==> src/rtl/rpn_eval_sequencer.sv <==
`default_nettype none
// ============================================================================
// rpn_eval_sequencer : postfix token evaluator driving a shared ALU
// Revision 1.0
// ============================================================================
module rpn_eval_sequencer #(
   parameter int WIDTH = 16,
   parameter int DEPTH = 8
) (
   input  logic             clk,
   input  logic             rst,
   input  logic             start_i,
   input  logic             tok_valid_i,
   output logic             tok_ready_o,
   input  logic             tok_is_op_i,
   input  logic [WIDTH-1:0] tok_data_i,
   output logic             alu_req_o,
   input  logic             alu_ack_i,
   output logic [1:0]       alu_op_o,
   output logic [WIDTH-1:0] alu_a_o,
   output logic [WIDTH-1:0] alu_b_o,
   input  logic [WIDTH-1:0] alu_result_i,
   output logic [WIDTH-1:0] result_o,
   output logic             done_o,
   output logic [1:0]       error_o,
   output logic             busy_o
);

   localparam int SPW = $clog2(DEPTH + 1);
   localparam int AW  = (DEPTH > 1) ? $clog2(DEPTH) : 1;

   localparam logic [1:0] C_ERR_OVF  = 2'b01;
   localparam logic [1:0] C_ERR_UNF  = 2'b10;
   localparam logic [1:0] C_ERR_END  = 2'b11;
   localparam logic [1:0] C_OP_END   = 2'd3;

   typedef enum logic [2:0] {
      S_IDLE  = 3'd0,
      S_FETCH = 3'd1,
      S_EXEC  = 3'd2,
      S_DONE  = 3'd3,
      S_ERR   = 3'd4
   } state_t;

   state_t           state_q;
   logic [SPW-1:0]   sp_q;
   logic [WIDTH-1:0] stack_q [DEPTH];
   logic             tok_ready_q, alu_req_q, done_q, busy_q;
   logic [1:0]       alu_op_q, error_q;
   logic [WIDTH-1:0] alu_a_q, alu_b_q, result_q;

   // Stack slot addresses; only used when sp_q makes them in range.
   logic [AW-1:0] w_idx_push, w_idx_top, w_idx_nos;
   logic          w_full, w_has_two, w_has_one;

   assign w_idx_push = AW'(sp_q);
   assign w_idx_top  = AW'(sp_q - SPW'(1));
   assign w_idx_nos  = AW'(sp_q - SPW'(2));
   assign w_full     = (sp_q == SPW'(DEPTH));
   assign w_has_two  = (sp_q >= SPW'(2));
   assign w_has_one  = (sp_q == SPW'(1));

   always_ff @(posedge clk or posedge rst) begin
      if (rst) begin
         state_q     <= S_IDLE;
         sp_q        <= '0;
         tok_ready_q <= 1'b0;
         alu_req_q   <= 1'b0;
         alu_op_q    <= '0;
         alu_a_q     <= '0;
         alu_b_q     <= '0;
         result_q    <= '0;
         done_q      <= 1'b0;
         error_q     <= '0;
         busy_q      <= 1'b0;
         for (int i = 0; i < DEPTH; i++) stack_q[i] <= '0;
      end else begin
         case (state_q)
            S_IDLE, S_DONE, S_ERR: begin
               if (start_i) begin
                  state_q     <= S_FETCH;
                  sp_q        <= '0;
                  done_q      <= 1'b0;
                  error_q     <= '0;
                  tok_ready_q <= 1'b1;
                  busy_q      <= 1'b1;
               end
            end
            S_FETCH: begin
               if (tok_valid_i) begin
                  if (!tok_is_op_i) begin
                     if (w_full) begin
                        state_q     <= S_ERR;
                        error_q     <= C_ERR_OVF;
                        tok_ready_q <= 1'b0;
                        busy_q      <= 1'b0;
                     end else begin
                        stack_q[w_idx_push] <= tok_data_i;
                        sp_q                <= sp_q + SPW'(1);
                     end
                  end else if (tok_data_i[1:0] == C_OP_END) begin
                     tok_ready_q <= 1'b0;
                     busy_q      <= 1'b0;
                     if (w_has_one) begin
                        state_q  <= S_DONE;
                        result_q <= stack_q[0];
                        done_q   <= 1'b1;
                     end else begin
                        state_q  <= S_ERR;
                        error_q  <= C_ERR_END;
                     end
                  end else if (w_has_two) begin
                     state_q     <= S_EXEC;
                     alu_a_q     <= stack_q[w_idx_nos];
                     alu_b_q     <= stack_q[w_idx_top];
                     alu_op_q    <= tok_data_i[1:0];
                     alu_req_q   <= 1'b1;
                     tok_ready_q <= 1'b0;
                  end else begin
                     state_q     <= S_ERR;
                     error_q     <= C_ERR_UNF;
                     tok_ready_q <= 1'b0;
                     busy_q      <= 1'b0;
                  end
               end
            end
            S_EXEC: begin
               // The result replaces the left operand; the right one is popped.
               if (alu_ack_i) begin
                  stack_q[w_idx_nos] <= alu_result_i;
                  sp_q               <= sp_q - SPW'(1);
                  alu_req_q          <= 1'b0;
                  tok_ready_q        <= 1'b1;
                  state_q            <= S_FETCH;
               end
            end
            default: begin
               state_q     <= S_IDLE;
               tok_ready_q <= 1'b0;
               alu_req_q   <= 1'b0;
               busy_q      <= 1'b0;
            end
         endcase
      end
   end

   assign tok_ready_o = tok_ready_q;
   assign alu_req_o   = alu_req_q;
   assign alu_op_o    = alu_op_q;
   assign alu_a_o     = alu_a_q;
   assign alu_b_o     = alu_b_q;
   assign result_o    = result_q;
   assign done_o      = done_q;
   assign error_o     = error_q;
   assign busy_o      = busy_q;

endmodule
`default_nettype wire
==> config.mk <==
export PLATFORM = ihp-sg13g2
export DESIGN_NAME = rpn_eval_sequencer
export DESIGN_NICKNAME = d
export VERILOG_FILES = /design/src/rtl/rpn_eval_sequencer.sv
export SDC_FILE = /design/constraint.sdc
export NUM_CORES = 1
export LEC_CHECK = 0
export ABC_CLOCK_PERIOD_IN_PS = 5150
export BUFFER_PORTS_ARGS = -buffer_cell sg13g2_buf_2
export CAP_MARGIN = 10
export CORE_UTILIZATION = 55
export CTS_BUF_LIST = sg13g2_buf_16
export CTS_CLUSTER_DIAMETER = 60
export DETAILED_ROUTE_END_ITERATION = 7
export GPL_TIMING_DRIVEN = 0
export PLACE_DENSITY = 0.86
export SYNTH_ARGS = -nofsm -noshare
export SYNTH_HDL_FRONTEND = slang
export SYNTH_SLANG_ARGS = --single-unit
==> constraint.sdc <==
create_clock -name clk -period 5.15 [get_ports clk]
set_input_delay 0.2575 -clock clk [delete_from_list [all_inputs] [get_ports clk]]
set_output_delay 0.2575 -clock clk [all_outputs]
set_load 0.02 [all_outputs]
# --- After elaboration in Yosys (flattened, before gate mapping) ---
# Cells that the tools add are included.
totals:
  reg_bits: 191
  output_inout_bits: 56
  elab_cells: 133
classes:
  order_cmp: 6
  bitwise: 6
  n_reduce_logical: 16
  n_mux: 63
  eq_ne: 20
  add_sub_neg: 3
op_table:
  columns: ["op", "n"]
  rows:
  - ["$mux 128", 4]
  - ["$bwmux 128", 2]
  - ["$pmux 128 s2", 1]
  - ["$bmux 16 s3", 2]
  - ["$demux 16 s3", 2]
  - ["$mux 16", 6]
  - ["$mux 3", 8]
  - ["$reduce_and 6->1", 4]
  - ["$mux 4", 5]
  - ["$ne 2x2->1 const B", 10]
  - ["$reduce_and 5->1", 4]
  - ["$mux 1", 19]
  - ["$mux 2", 7]
  - ["$ge 4x4->1 const B", 3]
  - ["$not 3->4", 3]
  - ["$pmux 4 s3", 1]
  - ["$pmux 1 s3", 3]
  - ["$pmux 3 s3", 1]
  - ["$lt 4x1->1 const B", 2]
  - ["$ne 4x4->1 const B", 2]
  - ["$eq 3x2->1 const B", 2]
  - ["$add 4x1->4 const B", 1]
  - ["$eq 4x1->1 const B", 1]
  - ["$eq 4x4->1 const B", 1]
  - ["16 further kinds", 20]

# --- Logic depth before layout (Yosys ltp) ---
# Gate-level depths: netlist of run 1.
depth:
  word_depth: 10
  ltp_mapped: 10
  depth_no_buf: 5

# --- Worst setup path before layout of run 1 ---
# OpenSTA, ideal clock, no wires.
synth_timing:
  path_kind: "register to register"
  start: "register sp_q[2]"
  end: "register stack_q[31] (netlist name)"
  path_stages_with_launch: 11
  slack_ns: 3.837
  t_required_ns: 5.028
  arrival_time_ns: 1.191
  cell_sequence: "dfrbpq_1 buf_16 or3_1 buf_4 o21ai_1 buf_4 a21oi_2 o21ai_1 buf_8 buf_8 mux2_1"
synth_via:
  elab_chain_len: 10
  word_cells_on_any_way: 23
synth_lines:
  columns: ["item", "line", "text"]
  rows:
  - ["start, declared", "46", "logic [SPW-1:0] sp_q;"]
  - ["start signal, assigned", "99", "sp_q <= sp_q + SPW'(1);"]
  - ["start signal, assigned", "131", "sp_q <= sp_q - SPW'(1);"]
  - ["branches (longest 10 deep; another with $ge 4x4->1)", null, null]
  - ["end signal, assigned by index", "98", "stack_q[w_idx_push] <= tok_data_i;"]
  - ["end signal, assigned by index", "130", "stack_q[w_idx_nos] <= alu_result_i;"]
  - ["end, declared", "47", "logic [WIDTH-1:0] stack_q [DEPTH];"]
# Several ways; the timed one is not identified. The select of a mux whose other input is x is not followed.
# A chain may end at the register's enable or synchronous reset.

# --- Final worst setup path of run 1 ---
layout_timing:
  start: "register sp_q[2]"
  end: "register stack_q[3] (netlist name)"
# The elaborated chain is that of the path after synthesis.

==> results.py, run 1 <==
metrics = {
    "outcome": {
        "status": "finished with violations",
        "violations": "fanout limit",
    },
    "power_and_ir_drop": {
        "pwr-share-seq": 0.392,
        "ir_drop_mv": 3.68,
        "power.switching_w": 0.00208,
        "power.share.clock": 0.281,
        "powerDensity_mw_per_mm2": 275,
        "p_leak_nw": 1010,
        "p_int_w": 0.00485,
        "swShare": 0.300,
        "comb_power_share": 0.327,
    },
    "routing": {
        "via_per_inst": 7.89,
        "firstDrtPassIters": 5,
        "detail-route-antenna-nets": 0,
        "wl_per_cell_um": 42.3,
        "num_vias": 11639,
        "wirelength_um": 62400,
        "drc": 0,
        "drt_iter0_markers": 1336,
    },
    "floorplanning": {
        "die_area_mm2": 0.0539,
        "fp.dieW_um": 232,
        "core_mm2": 0.0379,
        "io_pins": 94,
        "core.rowCount": 51,
        "tap_cells": 0,
        "start_util": 0.564,
        "die_h_um": 232,
    },
    "timing": {
        "worst_slew_pin_slew_ps": 425,
        "setup_viol": 0,
        "drv_fanout": 1,
        "clock_skew_ps": 6.48,
        "maxSlewViolCount": 0,
        "hold_viol": 0,
        "max_freq_mhz": 390,
        "finalCritPeriodShare": 0.498,
        "max_slew_margin": 0.830,
        "rsz0062_at_grt": "no",
        "fin_setup_tns_ps": 0,
        "period_minus_slack_ps": 2560,
    },
    "synthesis": {
        "synth_top_area_share": 0.438,
        "yosysTopAreaCell": "dfrbpq_1",
        "ys.warnings.count": 1,
        "synth-seq-cells": 191,
        "synthTopCellsByArea": "dfrbpq_1, mux2_1, o21ai_1, mux4_1, nand2_1",
        "yosysUniqueCellTypes": 41,
        "yosysSeqAreaShare": 0.438,
        "syn_nets": 1259,
        "syn_inst": 1221,
        "synthTopCellsByCount": "dfrbpq_1, o21ai_1, mux2_1, nand2_1, nand3_1",
        "yosysMostFrequentCell": "dfrbpq_1",
        "avgSynthCellArea_um2": 17.5,
        "synth_area_mm2": 0.0214,
        "synth_top_flop_cell": "dfrbpq_1",
    },
    "placed_design": {
        "place.gp.congestion": 0.535,
        "dp_cells": 1426,
        "portBuffers": 76,
        "dp_hpwl_um": 47000,
    },
    "critical_path": {
        "crit_path_end": "stack_q[3]$_DFFE_PP0P_",
        "r2r_slack_ps": 2590,
        "worstSetupPathType": "reg -> reg",
        "cp.required_ps": 5320,
        "r2r_cells": 13,
        "worst_setup_path_startpoint": "sp_q[2]$_DFFE_PP0P_",
        "r2r-start": "sp_q[2]$_DFFE_PP0P_",
        "cp-end-kind": "register",
        "cp.arrival_ps": 2730,
        "worst_setup_path_start_kind": "register",
        "cp_max_fo": 8,
        "r2r-end": "stack_q[3]$_DFFE_PP0P_",
    },
    "grt": {
        "grt_max_degree": 17,
        "grt_pass1_vias": 11076,
        "grt_remaining_overflow": 0,
        "antenna_found_initial": 0,
        "track_usage": 0.150,
        "grt_pass1_wl_um": 90000,
    },
    "job": {
        "max-cap-violations": 0,
    },
    "finish": {
        "nets": 1515,
        "syn_to_final_growth_pct": 18.0,
        "drive_gt1_frac": 0.151,
        "fillCellCount": 1671,
        "antennaDiodeCount": 0,
        "instances_no_fill": 1476,
    },
    "clock_network": {
        "cts_setup_buffers": 0,
        "cts_buffers": 49,
        "clk_path_buf_depth": 3,
        "clkLatencyLatePin_ps": 290,
        "cts.repair.resized": 0,
        "path_clk_slew_ps": 20,
        "ctsHoldBuffers": 0,
        "cts_sinks": 191,
        "cts_root_buf": "buf_16",
        "cts_tree": "done",
        "htree_levels": 5,
    },
    "worst_hold_path": {
        "hold_class": "in -> reg",
    },
}
[cells in the final DEF (no fill, tap or decap), types with 24 or more instances in the layout]
master / instances
mux4_1: 32
a22oi_1: 43
a21oi_1: 58
dfrbpq_1: 191
buf_1: 183
o21ai_1: 185
nor2b_1: 24
mux2_1: 138
buf_16: 56
nor2_1: 41
buf_2: 115
nand2_1: 116
nand3_1: 71
inv_1: 38
nand2b_1: 51
[critical path: stages (launching register included)]
cell,delay (ps)
dfrbpq_1,210
buf_16,90
buf_16,70
buf_1,190
and3_1,170
buf_2,120
buf_1,240
o21ai_1,80
a221oi_1,210
buf_4,170
buf_1,300
buf_8,160
buf_1,230
mux2_1,210
[metrics by stage]
stage / total power (W) / hold slack (ps) / instance area, µm² / util / setup slack, ps
after floorplan: 0.00411 / 289 / 21400 / - / 1440
after detailed placement: 0.00488 / 275 / 23000 / 0.606 / 2640
after global routing: 0.00711 / 235 / 25200 / 0.665 / 2460
after CTS: 0.00683 / 228 / 25200 / 0.665 / 2620
final: 0.00693 / 256 / 25200 / 0.665 / 2590
after global placement: 0.00469 / 272 / 22100 / 0.582 / 174
[registers in the layout (all words and copies together), names as in the netlist]
name         flops
result_o        16
busy_o           1
done_o           1
tok_ready_o      1
error_o          2
state_q          3
stack_q        128
alu_op_o         2
alu_req_o        1
sp_q             4
alu_b_o         16
alu_a_o         16
[worst min-delay path by stage]
stage / start / end / slack [ps] / depth (start not counted)
after global placement: alu_b_o[13]$_DFFE_PP0P_ / alu_b_o[13]$_DFFE_PP0P_ / 270 / 2
final: tok_data_i[4] / stack_q[116]$_DFFE_PP0P_ / 260 / 5
after floorplan: stack_q[7]$_DFFE_PP0P_ / stack_q[7]$_DFFE_PP0P_ / 290 / 2
after detailed placement: alu_b_o[15]$_DFFE_PP0P_ / alu_b_o[15]$_DFFE_PP0P_ / 270 / 2
after CTS: tok_data_i[1] / alu_op_o[1]$_DFFE_PP0P_ / 230 / 2
after global routing: tok_data_i[1] / alu_op_o[1]$_DFFE_PP0P_ / 230 / 2
[power groups by stage]
stage                     sequential (W)  combinational [W]  clock (W)
after floorplan                  0.00276            0.00135          0
after global placement           0.00273            0.00196          0
after detailed placement         0.00272            0.00216          0
after CTS                        0.00271            0.00219    0.00193
after global routing             0.00274            0.00237    0.00200
final                            0.00272            0.00226    0.00195
[routing by layer]
metal   part of all wire  vias up  global-route usage  wire length (µm)
Metal5            0.0078        -            0.000128               486
Metal3              0.44     1080               0.233             27500
Metal1                 -     5047                   -                 -
Metal4              0.15       67              0.0367              9350
Metal2              0.40     5445               0.347             25100
[layout make-up]
class,count,area (µm²),area share
multi-input combinational,861,10100,0.401
sequential,191,9360,0.371
clock buffer,49,2220,0.0881
buffer,132,1700,0.0674
timing repair buffer,205,1630,0.0644
inverter,37,201,0.00798
clock inverter,1,5.44,0.000216
[cell families after synthesis]
group,count (synthesis),synth area share
AND/OR/NAND/NOR,368,0.149
AO/OA/AOI/OAI,319,0.147
buffers and inverters,169,0.0889
multiplexers,172,0.176
XOR/XNOR,2,0.00136
flip-flops,191,0.438
Power figures use the tool's default switching activity.
==> run 2: changes to the inputs <==
- ABC_CLOCK_PERIOD_IN_PS: 5150 -> 2250
- PLACE_DENSITY: 0.86 -> 0.89
- clock period: 5.15 -> 2.25 ns (I/O delays scaled with it)
==> results.py, run 2 (synthesis gave the netlist of run 1 again) <==
metrics = {
    "timing": {
        "drv_fanout": 1,
        "holdWs_ps": 102,
        "fin_setup_tns_ps": -13.6,
        "maxSlewViolCount": 0,
        "hold_viol": 0,
        "setup_viol": 1,
        "finalCritPeriodShare": 1.01,
        "rsz0062_at_grt": "no",
        "max_freq_mhz": 442,
        "max_slew_margin": 0.832,
        "worst_slack_ps": -13.6,
        "worst_slew_pin_slew_ps": 421,
        "clock_skew_ps": 7.27,
        "period_minus_slack_ps": 2260,
    },
    "floorplanning": {
        "io_pins": 94,
        "die_h_um": 232,
        "core_mm2": 0.0379,
        "die_area_mm2": 0.0539,
        "core.rowCount": 51,
        "tap_cells": 0,
        "fp.dieW_um": 232,
        "start_util": 0.564,
    },
    "critical_path": {
        "cp-end-kind": "register",
        "cp.required_ps": 2420,
        "crit_path_max_incr_delay_ps": 440,
        "r2r_cells": 9,
        "r2r-start": "sp_q[1]$_DFFE_PP0P_",
        "critPathBufInv": 5,
        "path_cells": "buf_8 -> buf_8 -> buf_1 -> buf_4 -> buf_1 -> nor2b_1 -> a221oi_1 -> nor4_1 -> a21o_1",
        "worst_setup_path_start_kind": "register",
        "r2r-end": "alu_a_o[1]$_DFFE_PP0P_",
        "worstSetupPathType": "reg -> reg",
        "slowest_stage": "nor2b_1",
        "cp_max_fo": 8,
        "r2r_slack_ps": -10,
        "crit_family": "buffers and inverters",
        "cp.arrival_ps": 2430,
    },
    "clock_network": {
        "cts_tree": "done",
        "path_clk_slew_ps": 20,
        "cts_root_buf": "buf_16",
        "cts_sinks": 191,
        "clkLatencyLatePin_ps": 290,
        "cts_buffers": 49,
        "clk_path_buf_depth": 3,
        "htree_levels": 5,
    },
    "worst_hold_path": {
        "hold_path_depth": 2,
        "worstHoldEndpoint": "alu_op_o[1]$_DFFE_PP0P_",
        "hold_class": "in -> reg",
        "holdCritStartpoint": "tok_data_i[1]",
    },
    "placed_design": {
        "post-place-ws_ps": -229,
        "portBuffers": 76,
        "dp_hpwl_um": 47900,
        "place.gp.congestion": 0.530,
        "dp_cells": 1425,
    },
    "power_and_ir_drop": {
        "comb_power_share": 0.330,
        "ir_drop_mv": 10.4,
        "p_int_w": 0.0111,
        "power.switching_w": 0.00482,
        "power.share.clock": 0.280,
        "pwr-share-seq": 0.391,
        "swShare": 0.303,
        "powerDensity_mw_per_mm2": 630,
        "p_leak_nw": 1020,
    },
    "routing": {
        "firstDrtPassIters": 5,
        "detail-route-antenna-nets": 0,
        "drc": 0,
        "wirelength_um": 63900,
        "drt_iter0_markers": 1560,
        "via_per_inst": 8.02,
        "num_vias": 11835,
        "wl_per_cell_um": 43.3,
    },
    "finish": {
        "nets": 1514,
        "instances_no_fill": 1475,
        "antennaDiodeCount": 0,
        "final_common_cell": "dfrbpq_1",
        "largest_reg_flops": 128,
        "mostFrequentLayoutCells": "dfrbpq_1, o21ai_1, buf_1",
        "top_register": "stack_q",
        "fin_util": 0.666,
        "syn_to_final_growth_pct": 18.2,
        "drive_gt1_frac": 0.161,
    },
    "grt": {
        "grt_max_degree": 17,
        "track_usage": 0.154,
        "grt_pass1_wl_um": 92300,
        "antenna_found_initial": 0,
        "grt_pass1_vias": 11259,
        "grt_remaining_overflow": 0,
    },
    "job": {
        "max-cap-violations": 0,
    },
    "outcome": {
        "status": "finished with violations",
        "violations": "fanout limit, setup timing",
    },
}
run 2: changes by cell type in the layout (fill, tap and decap cells not counted):
cell / change
nor3_1: -2
buf_2: +11
inv_1: -1
nor3_2: +2
buf_1: -12
inv_2: +1
run 2: area by class of cell:
type,instances,area [µm²]
timing repair buffer,204,1640
clock inverter,1,5.44
buffer,132,1700
multi-input combinational,861,10100
inverter,37,203
fill,1657,12700
clock buffer,49,2220
sequential,191,9360
run 2: how the worst max path moves through the flow:
| stage | start | endpoint | slack (ps) | depth (start not counted) |
|---|---|---|---|---|
| 6_report | sp_q[1]$_DFFE_PP0P_ | alu_a_o[1]$_DFFE_PP0P_ | -10 | 9 |
| 5_1_grt | sp_q[2]$_DFFE_PP0P_ | stack_q[3]$_DFFE_PP0P_ | 4 | 13 |
| 4_1_cts | sp_q[2]$_DFFE_PP0P_ | stack_q[3]$_DFFE_PP0P_ | 20 | 13 |
| 3_5_place_dp | sp_q[1]$_DFFE_PP0P_ | stack_q[3]$_DFFE_PP0P_ | -230 | 13 |
| 3_3_place_gp | rst | alu_a_o[12]$_DFFE_PP0P_ | -440 | 2 |
| 2_1_floorplan | rst | alu_a_o[0]$_DFFE_PP0P_ | 280 | 1 |
run 2: power groups by stage:
stage / Sequential [W] / Combinational, W / Clock, W
after CTS: 0.00621 / 0.00506 / 0.00442
after detailed placement: 0.00623 / 0.00496 / 0
final: 0.00622 / 0.00525 / 0.00445
after global placement: 0.00621 / 0.00447 / 0
after floorplan: 0.00628 / 0.00309 / 0
after global routing: 0.00628 / 0.00550 / 0.00457
run 2: what timing repair did:
| item | CTS | global route |
|---|---|---|
| endpoints found under the setup margin | 15 | 37 |
| pin swaps | 0 | 1 |
| gates resized for setup | 5 | 8 |
| gates cloned | 0 | 0 |
| hold buffers | 0 | 0 |
| setup buffers | 0 | 0 |
run 2: metal layers:
| layer | global-route usage | part of all wire | routed length [µm] |
|---|---|---|---|
| Metal2 | 0.361 | 0.40 | 25800 |
| Metal3 | 0.230 | 0.42 | 26600 |
| Metal5 | 0.000897 | 0.015 | 964 |
| Metal4 | 0.0411 | 0.17 | 10500 |
run 2: stage by stage:
step                total power [W]  instance area, µm²
floorplan                   0.00937               21400
global placement             0.0107               22100
detailed placement           0.0112               23000
CTS                          0.0157               25200
global route                 0.0163               25300
finish                       0.0159               25300
==> run 3: changes to the inputs <==
- PLACE_DENSITY: 0.89 -> 0.8
==> results.py, run 3 (synthesis gave the netlist of run 1 again) <==
metrics = {
    "routing": {
        "drc": 0,
        "wl_per_cell_um": 41.0,
        "detail-route-antenna-nets": 0,
        "num_vias": 11241,
        "drt_iter0_markers": 1119,
        "wirelength_um": 60400,
        "via_per_inst": 7.63,
        "firstDrtPassIters": 5,
    },
    "critical_path": {
        "path_cells": "buf_16 -> buf_16 -> buf_2 -> and3_1 -> buf_2 -> buf_2 -> o21ai_1 -> a221oi_1 -> buf_4 -> buf_4 -> buf_8 -> buf_2 -> mux2_1",
        "cp-end-kind": "register",
        "worstSetupPathType": "reg -> reg",
        "r2r_cells": 13,
        "worst_setup_path_start_kind": "register",
        "r2r-start": "sp_q[2]$_DFFE_PP0P_",
        "crit_path_max_incr_delay_ps": 240,
        "crit_top_cell": "buf_2",
        "cp.arrival_ps": 2340,
        "cp_max_fo": 8,
        "slowest_stage": "a221oi_1",
        "r2r-end": "stack_q[15]$_DFFE_PP0P_",
        "cp.required_ps": 2420,
        "r2r_slack_ps": 80,
    },
    "timing": {
        "period_minus_slack_ps": 2170,
        "clock_skew_ps": 4.98,
        "finalCritPeriodShare": 0.965,
        "maxSlewViolCount": 0,
        "rsz0062_at_grt": "no",
        "holdWs_ps": 87.1,
        "worst_slew_pin_slew_ps": 385,
        "setup_viol": 0,
        "drv_fanout": 1,
        "hold_viol": 0,
        "max_slew_margin": 0.846,
        "max_freq_mhz": 461,
    },
    "clock_network": {
        "cts_sinks": 191,
        "clkLatencyLatePin_ps": 290,
        "clk_path_buf_depth": 3,
        "htree_levels": 5,
        "cts_tree": "done",
        "cts.repair.resized": 5,
        "cts_buffers": 49,
        "ctsHoldBuffers": 0,
        "cts_setup_buffers": 0,
        "path_clk_slew_ps": 20,
        "cts_root_buf": "buf_16",
    },
    "placed_design": {
        "dp_cells": 1424,
        "portBuffers": 76,
        "place.gp.congestion": 0.551,
        "placed_area_mm2": 0.0230,
        "dp_hpwl_um": 47300,
    },
    "finish": {
        "mostFrequentLayoutCells": "dfrbpq_1, o21ai_1, buf_1",
        "fillCellCount": 1714,
        "top_register": "stack_q",
        "fin_area_mm2": 0.0252,
        "multi_input_area_mm2": 0.0101,
        "seq_area_mm2": 0.00936,
        "antennaDiodeCount": 0,
        "instances_no_fill": 1474,
        "largest_reg_flops": 128,
        "nets": 1513,
        "final_common_cell": "dfrbpq_1",
        "syn_to_final_growth_pct": 18.1,
        "drive_gt1_frac": 0.160,
    },
    "grt": {
        "grt_remaining_overflow": 0,
        "grt_pass1_wl_um": 87300,
        "antenna_found_initial": 0,
        "track_usage": 0.146,
        "grt_max_degree": 17,
        "grt_pass1_vias": 11002,
    },
    "floorplanning": {
        "die_area_mm2": 0.0539,
        "start_util": 0.564,
        "io_pins": 94,
        "core.rowCount": 51,
        "tap_cells": 0,
        "fp.dieW_um": 232,
        "die_h_um": 232,
        "core_mm2": 0.0379,
    },
    "power_and_ir_drop": {
        "pwr-share-seq": 0.392,
        "power.share.clock": 0.281,
        "p_leak_nw": 1000,
        "total_power_w": 0.0158,
        "comb_power_share": 0.327,
        "ir_drop_mv": 11.2,
        "swShare": 0.297,
        "power.switching_w": 0.00469,
        "p_int_w": 0.0111,
        "powerDensity_mw_per_mm2": 625,
    },
    "worst_hold_path": {
        "worstHoldEndpoint": "alu_op_o[1]$_DFFE_PP0P_",
        "hold_path_depth": 2,
        "hold_class": "in -> reg",
        "holdCritStartpoint": "tok_data_i[1]",
    },
    "outcome": {
        "violations": "fanout limit",
        "status": "finished with violations",
    },
    "job": {
        "max-cap-violations": 0,
    },
}
run 3: routing by layer:
layer	vias up	routed length [µm]	global-route usage
Metal1	5044	-	-
Metal2	5299	25000	0.331
Metal3	840	27700	0.236
Metal4	58	7380	0.0272
Metal5	-	312	0.000512
run 3: worst max-delay path, delay by kind of cell, from the launching register on:
family / cells / cell delay [ps]
AND/OR/NAND/NOR: 1 / 150
flip-flops: 1 / 210
buffers and inverters: 9 / 1170
multiplexers: 1 / 200
AO/OA/AOI/OAI: 2 / 330
run 3: how the worst max path moves through the flow:
stage | start | end | slack (ps) | depth (start not counted)
2_1_floorplan | rst | alu_a_o[0]$_DFFE_PP0P_ | 280 | 1
3_3_place_gp | rst | alu_a_o[12]$_DFFE_PP0P_ | -480 | 2
3_5_place_dp | sp_q[2]$_DFFE_PP0P_ | stack_q[15]$_DFFE_PP0P_ | -310 | 13
4_1_cts | sp_q[2]$_DFFE_PP0P_ | stack_q[4]$_DFFE_PP0P_ | 6 | 13
5_1_grt | sp_q[1]$_DFFE_PP0P_ | alu_a_o[3]$_DFFE_PP0P_ | 30 | 12
6_report | sp_q[2]$_DFFE_PP0P_ | stack_q[15]$_DFFE_PP0P_ | 80 | 13
run 3: layout make-up:
class	instances	area share
multi-input combinational	861	0.401
inverter	37	0.00805
clock inverter	1	0.000216
buffer	132	0.0673
sequential	191	0.371
clock buffer	49	0.0880
timing repair buffer	203	0.0648
run 3: power by group through the flow:
stage / Sequential [W] / Clock, W / Combinational [W]
CTS: 0.00619 / 0.00441 / 0.00501
finish: 0.00620 / 0.00443 / 0.00516
floorplan: 0.00628 / 0 / 0.00309
detailed placement: 0.00622 / 0 / 0.00495
global placement: 0.00622 / 0 / 0.00451
global route: 0.00626 / 0.00455 / 0.00542
run 3: stage by stage:
| stage | setup WS [ps] | utilization | setup TNS, ps |
|---|---|---|---|
| after floorplan | 283 | - | 0 |
| after global placement | -483 | 0.582 | -78380 |
| after detailed placement | -308 | 0.606 | -2690 |
| after CTS | 6.50 | 0.665 | 0 |
| after global routing | 32.7 | 0.666 | 0 |
| final | 79.3 | 0.666 | 0 |
